### src/rtl/wb_pkg.sv
// Shared write-back definitions.
// Purpose : the write-back entry record used between the execute-unit
//           write-back channels and the single registered write-back channel.
// Contents: WB_RDADDR_W / WB_CAUSE_W field widths, default tag/data widths,
//           wb_entry_t record.
package wb_pkg;

    localparam int WB_RDADDR_W = 5;
    localparam int WB_CAUSE_W  = 5;
    localparam int WB_ITAG_W   = 8;
    localparam int WB_XLEN     = 64;

    typedef struct packed {
        logic [WB_ITAG_W-1:0]   itag;
        logic [WB_XLEN-1:0]     data;
        logic                   rd_wen;
        logic [WB_RDADDR_W-1:0] rd_addr;
        logic                   exc;
        logic [WB_CAUSE_W-1:0]  cause;
    } wb_entry_t;

endpackage

### src/rtl/wb_arbiter_rr.sv
// Round-robin arbiter with a registered priority pointer.
// Purpose : grants the first requesting source found scanning cyclically
//           from the pointer; after a granted transfer the pointer moves
//           to one past the winner.
// Ports   : clk_i, arst_i (async, active-high)
//           req[NPORT]     request vector
//           advance        a transfer happened on the current grant
//           grant[NPORT]   one-hot (or zero) grant
//           grant_idx      index of the granted source (0 when none)
module rr_arbiter #(
    parameter int NPORT = 4,
    parameter int IDX_W = $clog2(NPORT)
) (
    input  logic             clk_i,
    input  logic             arst_i,
    input  logic [NPORT-1:0] req,
    input  logic             advance,
    output logic [NPORT-1:0] grant,
    output logic [IDX_W-1:0] grant_idx
);

    logic [IDX_W-1:0] ptr_q;
    logic [IDX_W-1:0] cand;
    logic [IDX_W-1:0] next_ptr;
    logic             found;

    // Index ptr+k folded back into 0..NPORT-1 (k < NPORT, so one subtraction suffices).
    function automatic logic [IDX_W-1:0] wrap_idx(input int v);
        int r;
        r = v;
        if (r >= NPORT) r = r - NPORT;
        return IDX_W'(r);
    endfunction

    always_comb begin
        grant     = '0;
        grant_idx = '0;
        found     = 1'b0;
        cand      = '0;
        for (int k = 0; k < NPORT; k++) begin
            cand = wrap_idx(int'(ptr_q) + k);
            if (!found && req[cand]) begin
                grant[cand] = 1'b1;
                grant_idx   = cand;
                found       = 1'b1;
            end
        end
    end

    // Explicit wrap keeps ptr inside 0..NPORT-1 for non-power-of-two NPORT.
    assign next_ptr = (grant_idx == IDX_W'(NPORT - 1)) ? '0 : grant_idx + 1'b1;

    always_ff @(posedge clk_i or posedge arst_i) begin
        if (arst_i) begin
            ptr_q <= '0;
        end else if (advance) begin
            ptr_q <= next_ptr;
        end
    end

endmodule

### src/rtl/wb_arbiter.sv
// Write-back arbiter.
// Purpose : selects one completed micro-op per cycle from NPORT execute-unit
//           channels (round-robin) and registers it onto the single
//           write-back channel feeding ROB completion and regfile write.
//           A flush kills the registered entry and blocks acceptance.
// Ports   : clk_i, arst_i (async, active-high), flush_i
//           in_valid_i/in_ready_o and packed per-source payload
//             (itag, data, rd_wen, rd_addr, exc, cause), source i at [i*W +: W]
//           out_valid_o/out_ready_i and registered payload; out_rd_wen_o is
//           qualified by !exc; out_src_o is the winning source index.
module wb_arbiter
    import wb_pkg::*;
#(
    parameter int NPORT  = 4,
    parameter int ITAG_W = 8,
    parameter int XLEN   = 64,
    parameter int IDX_W  = $clog2(NPORT)
) (
    input  logic                      clk_i,
    input  logic                      arst_i,
    input  logic                      flush_i,
    input  logic [NPORT-1:0]          in_valid_i,
    output logic [NPORT-1:0]          in_ready_o,
    input  logic [NPORT*ITAG_W-1:0]   in_itag_i,
    input  logic [NPORT*XLEN-1:0]     in_data_i,
    input  logic [NPORT-1:0]          in_rd_wen_i,
    input  logic [NPORT*5-1:0]        in_rd_addr_i,
    input  logic [NPORT-1:0]          in_exc_i,
    input  logic [NPORT*5-1:0]        in_cause_i,
    output logic                      out_valid_o,
    input  logic                      out_ready_i,
    output logic [ITAG_W-1:0]         out_itag_o,
    output logic [XLEN-1:0]           out_data_o,
    output logic                      out_rd_wen_o,
    output logic [4:0]                out_rd_addr_o,
    output logic                      out_exc_o,
    output logic [4:0]                out_cause_o,
    output logic [IDX_W-1:0]          out_src_o
);

    // The entry record has fixed widths; the parameters must agree with it.
    if ((ITAG_W != WB_ITAG_W) || (XLEN != WB_XLEN)) begin : g_param_check
        $error("wb_arbiter: ITAG_W/XLEN must match wb_pkg entry widths");
    end

    wb_entry_t        ent [NPORT];
    wb_entry_t        sel;
    logic [NPORT-1:0] grant;
    logic [IDX_W-1:0] grant_idx;
    logic             load_en;
    logic             xfer;

    wb_entry_t        entry_p1;
    logic [IDX_W-1:0] src_p1;
    logic             vld_p1;

    always_comb begin
        for (int i = 0; i < NPORT; i++) begin
            ent[i].itag    = in_itag_i[i*ITAG_W +: ITAG_W];
            ent[i].data    = in_data_i[i*XLEN +: XLEN];
            ent[i].rd_wen  = in_rd_wen_i[i];
            ent[i].rd_addr = in_rd_addr_i[i*WB_RDADDR_W +: WB_RDADDR_W];
            ent[i].exc     = in_exc_i[i];
            ent[i].cause   = in_cause_i[i*WB_CAUSE_W +: WB_CAUSE_W];
        end
    end

    // Output slot can take a new entry when empty or draining this cycle;
    // a flush blocks acceptance outright.
    assign load_en    = !(vld_p1 && !out_ready_i) && !flush_i;
    assign in_ready_o = grant & {NPORT{load_en}};
    assign xfer       = load_en && (|grant);

    rr_arbiter #(
        .NPORT (NPORT),
        .IDX_W (IDX_W)
    ) u_rr (
        .clk_i     (clk_i),
        .arst_i    (arst_i),
        .req       (in_valid_i),
        .advance   (xfer),
        .grant     (grant),
        .grant_idx (grant_idx)
    );

    // An excepting micro-op must not write the register file.
    always_comb begin
        sel        = ent[grant_idx];
        sel.rd_wen = ent[grant_idx].rd_wen && !ent[grant_idx].exc;
    end

    // ---- stage boundary: arbitration -> registered write-back entry ----
    always_ff @(posedge clk_i or posedge arst_i) begin
        if (arst_i) begin
            vld_p1 <= 1'b0;
        end else if (flush_i) begin
            vld_p1 <= 1'b0;
        end else if (load_en) begin
            vld_p1 <= xfer;
        end
    end

    always_ff @(posedge clk_i) begin
        if (xfer) begin
            entry_p1 <= sel;
            src_p1   <= grant_idx;
        end
    end

    assign out_valid_o   = vld_p1;
    assign out_itag_o    = entry_p1.itag;
    assign out_data_o    = entry_p1.data;
    assign out_rd_wen_o  = entry_p1.rd_wen;
    assign out_rd_addr_o = entry_p1.rd_addr;
    assign out_exc_o     = entry_p1.exc;
    assign out_cause_o   = entry_p1.cause;
    assign out_src_o     = src_p1;

endmodule

### config.mk
export PLATFORM = ihp-sg13g2
export DESIGN_NAME = wb_arbiter
export DESIGN_NICKNAME = d
export VERILOG_FILES = /design/src/rtl/wb_pkg.sv /design/src/rtl/wb_arbiter_rr.sv /design/src/rtl/wb_arbiter.sv
export SDC_FILE = /design/constraint.sdc
export NUM_CORES = 1
export LEC_CHECK = 0
export BUFFER_PORTS_ARGS = -buffer_cell sg13g2_buf_1
export CORE_ASPECT_RATIO = 1.4
export CORE_MARGIN = 30
export CORE_UTILIZATION = 38
export CTS_CLUSTER_DIAMETER = 100
export DETAILED_ROUTE_END_ITERATION = 7
export PLACE_DENSITY = 0.66
export SLEW_MARGIN = 15
export SYNTH_ARGS = -nofsm -noshare
export SYNTH_HDL_FRONTEND = slang
export SYNTH_SLANG_ARGS = --single-unit
### constraint.sdc
create_clock -name clk_i -period 1.78 [get_ports clk_i]
set_clock_uncertainty 0.2 [all_clocks]
set_input_delay 0.356 -clock clk_i [delete_from_list [all_inputs] [get_ports clk_i]]
set_output_delay 0.356 -clock clk_i [all_outputs]
set_load 0.005 [all_outputs]
==> metrics.txt <==
placed cell area 19300 um2; Avg Inst Size Synth 15.5 um2; violated checks fanout limit; Placed Cells 1615; vias in the first global route 9891; count leader, synth o21ai_1; path depth of the worst reg2reg path 9; unrepaired setup endpoints after global routing true; die height 292 um; number of fill cells in the layout 2276; Yosys top cell area share 29.8%; Achievable Freq 584 MHz; Final Instance Area 20200 um2; CTS tree built; Final setup viols 0; Critical Path RT 1.22 ns; Chip Width 226 um; core area 38200 um2; register area share after synthesis 29.8%; top post-synthesis cells by area dfrbpq_1 30%, nand3b_1 14%, o21ai_1 11%; register bit count reported by yosys 89; WHS Path Cells 2; vias 9834; Tcrit/Tclk final 96.1%; synthesized netlist cell count 947; area delta synth->final 37.9%; r2r endpoint out_data_o[59]$_DFFE_PP_; tap cells 0; Crit Path Class in2out; Hold WC Path Type in2reg; min-delay src flush_i; DRT Pass-1 Iters 6; Overflow after GRT 0; Non-Filler Instances 1642; Antenna Violating Nets Remaining 0; 1st-iter DRT viols 744; wire per inst 31.9 um; crit path DAT 1.16 ns; Reg area 4360 um2; DRT Metal2 WL 27.1 mm; crit start category input pin; clk slew on worst S/H paths 0.03 ns; Final #Nets 1981; kind of end point of the critical path output port; Sink Count 89; maximum vdd drop 6.07 mV; routed vias/inst 5.99; Num CTS Buffers 17; H-tree Lvls 4; setup slack, reg-to-reg 0.10 ns; Post-synth top cells 174 x o21ai_1, 166 x nand3b_1, 89 x dfrbpq_1, 89 x nor2b_1, 87 x a21oi_1; MaxCap Viol Count 0; gpl congestion 0.610; synth warn 1; Yosys top cell by area dfrbpq_1; largest net degree at the start of global routing 17; initial antenna violation count 0; Pwr Density 468 nW/um2; Boundary Pins 435; Slew headroom 91.7%; CP Max Fanout 5; Metal4 routed WL 2.43 mm; status finished with violations; Slew @ Worst Pin 0.208 ns; static leakage 1240 nW; hold_buf cts 0; clock root cell buf_8; Final Util 52.8%; Port Buffers 434; DRC 0; Max Slew Vio Count 0; layout cell share with drive strength beyond 1 9.81%; multi-input logic area 7930 um2; num rows 61; max-fanout violation count 1; Total GRT Usage 10.3%; Synth Flop Type dfrbpq_1; ANT cells 0; post-synth cell types 31; Initial Utilization 38.3%; Final Hold Viols 0; Post-Syn Area 14600 um2; Post-Route WL 52.4 mm; Final min period 1.71 ns; overall die area 66000 um2; global-route wire length before repair 74.9 mm; routed wl Metal3 22.8 mm; Critical R2R Launch u_rr.ptr_q[0]$_DFFE_PP0P_; WHS Endpoint out_valid_o$_DFFE_PP0P_; CTS Buffer Depth 2; Clk Latency, worst-skew pair 0.30 ns; hpwl dp 45.8 mm
-- routing by layer --
layer	vias to the layer above	track usage (%)	part of all wire, %
Metal1	4902	-	-
Metal2	4580	25.9	52
Metal3	345	15.8	44
Metal4	7	0.485	4.6
Metal5	-	0	0.036
-- state kept, by name, indices dropped and copies added (netlist names) --
register / cells
out_valid_o: 1
out_cause_o: 5
out_data_o: 64
out_src_o: 2
out_rd_wen_o: 1
u_rr.ptr_q: 2
out_rd_addr_o: 5
out_itag_o: 8
out_exc_o: 1
-- layout by cell type, fill, tap and decap left out --
master    Yosys  routed
nor3_2        1       1
nor2_2        1       1
a21oi_1      87      86
dfrbpq_1     89      88
nand2_1       5       5
dfrbpq_2      0       1
inv_2         0       1
buf_1        16     580
buf_16       12      16
or3_1        84      84
and3_1        2       2
tiehi         1      86
nor2b_1      89      89
buf_4        27      27
buf_2        37      52
and2_1        2       2
buf_8        38      58
a21oi_2       1       2
nor2_1        3       3
inv_1        10      16
nand4_1       1       1
a22oi_1       3       3
nor4_1        1       1
nand3b_1    166     166
or2_1         1       1
a221oi_1     85      85
nor2b_2       1       1
nor4_2        1       1
a21o_1        1       1
and4_1        1       1
or4_1         2       2
nand2b_1      5       5
o21ai_1     174     174
-- cell families after synthesis --
group | after synthesis | share of synthesized area (%)
and+or+nand+nor | 366 | 29.2
AOI/OAI and AO/OA | 351 | 25.0
buffers and inverters | 140 | 16.0
DFF | 89 | 29.8
other | 1 | 0.0496
-- area by class of cell --
type | instances | share of cell area [%]
clock buffer | 17 | 3.71
clock inverter | 7 | 0.189
inverter | 10 | 0.279
multi-input combinational | 717 | 39.3
sequential | 89 | 21.6
tie | 86 | 3.09
timing repair buffer | 716 | 31.8
-- power breakdown --
group / switching (mW) / total (mW) / internal [mW]
clock: 0.665 / 2.02 / 1.36
sequential: 0.188 / 3.76 / 3.58
combinational: 1.72 / 3.65 / 1.93
total: 2.58 / 9.44 / 6.86
-- worst max-delay path by stage --
stage	from	end	slack (ns)	depth (start not counted)
after CTS	u_rr.ptr_q[0]$_DFFE_PP0P_	out_data_o[20]$_DFFE_PP_	0.00008	9
final	in_valid_i[1]	in_ready_o[0]	0.07	8
after detailed placement	in_valid_i[2]	out_data_o[20]$_DFFE_PP_	-0.24	10
after global routing	u_rr.ptr_q[0]$_DFFE_PP0P_	out_data_o[0]$_DFFE_PP_	-0.02	9
after global placement	in_valid_i[2]	out_cause_o[0]$_DFFE_PP_	-0.07	8
after floorplan	in_valid_i[2]	out_cause_o[4]$_DFFE_PP_	0.19	9
-- critical path, cell delays in order --
cell and delay, ns:
buf_1 0.07, buf_1 0.12, buf_1 0.10, nor2_1 0.09, a21oi_1 0.06, o21ai_1 0.12, and3_1 0.14, buf_1 0.08
-- through the flow --
step / TNS [ns] / hold slack, ns / power (mW) / setup slack, ns
6_report: 0 / 0.0431 / 9.44 / 0.0688
5_1_grt: -0.0231 / 0.0204 / 9.93 / -0.0181
4_1_cts: 0 / 0.0172 / 9.48 / 0.0000837
3_5_place_dp: -9.37 / 0.0931 / 7.41 / -0.244
3_3_place_gp: -2.44 / 0.0872 / 7.35 / -0.0708
2_1_floorplan: 0 / 0.0843 / 5.98 / 0.194
-- timing repair --
item | CTS | global route
pin swaps | 1 | 16
setup buffers | 3 | 0
cloned | 0 | 0
setup endpoints to repair | 12 | 73
resized for setup | 1 | 20
Note: power is estimated with default switching activity, not from simulation.
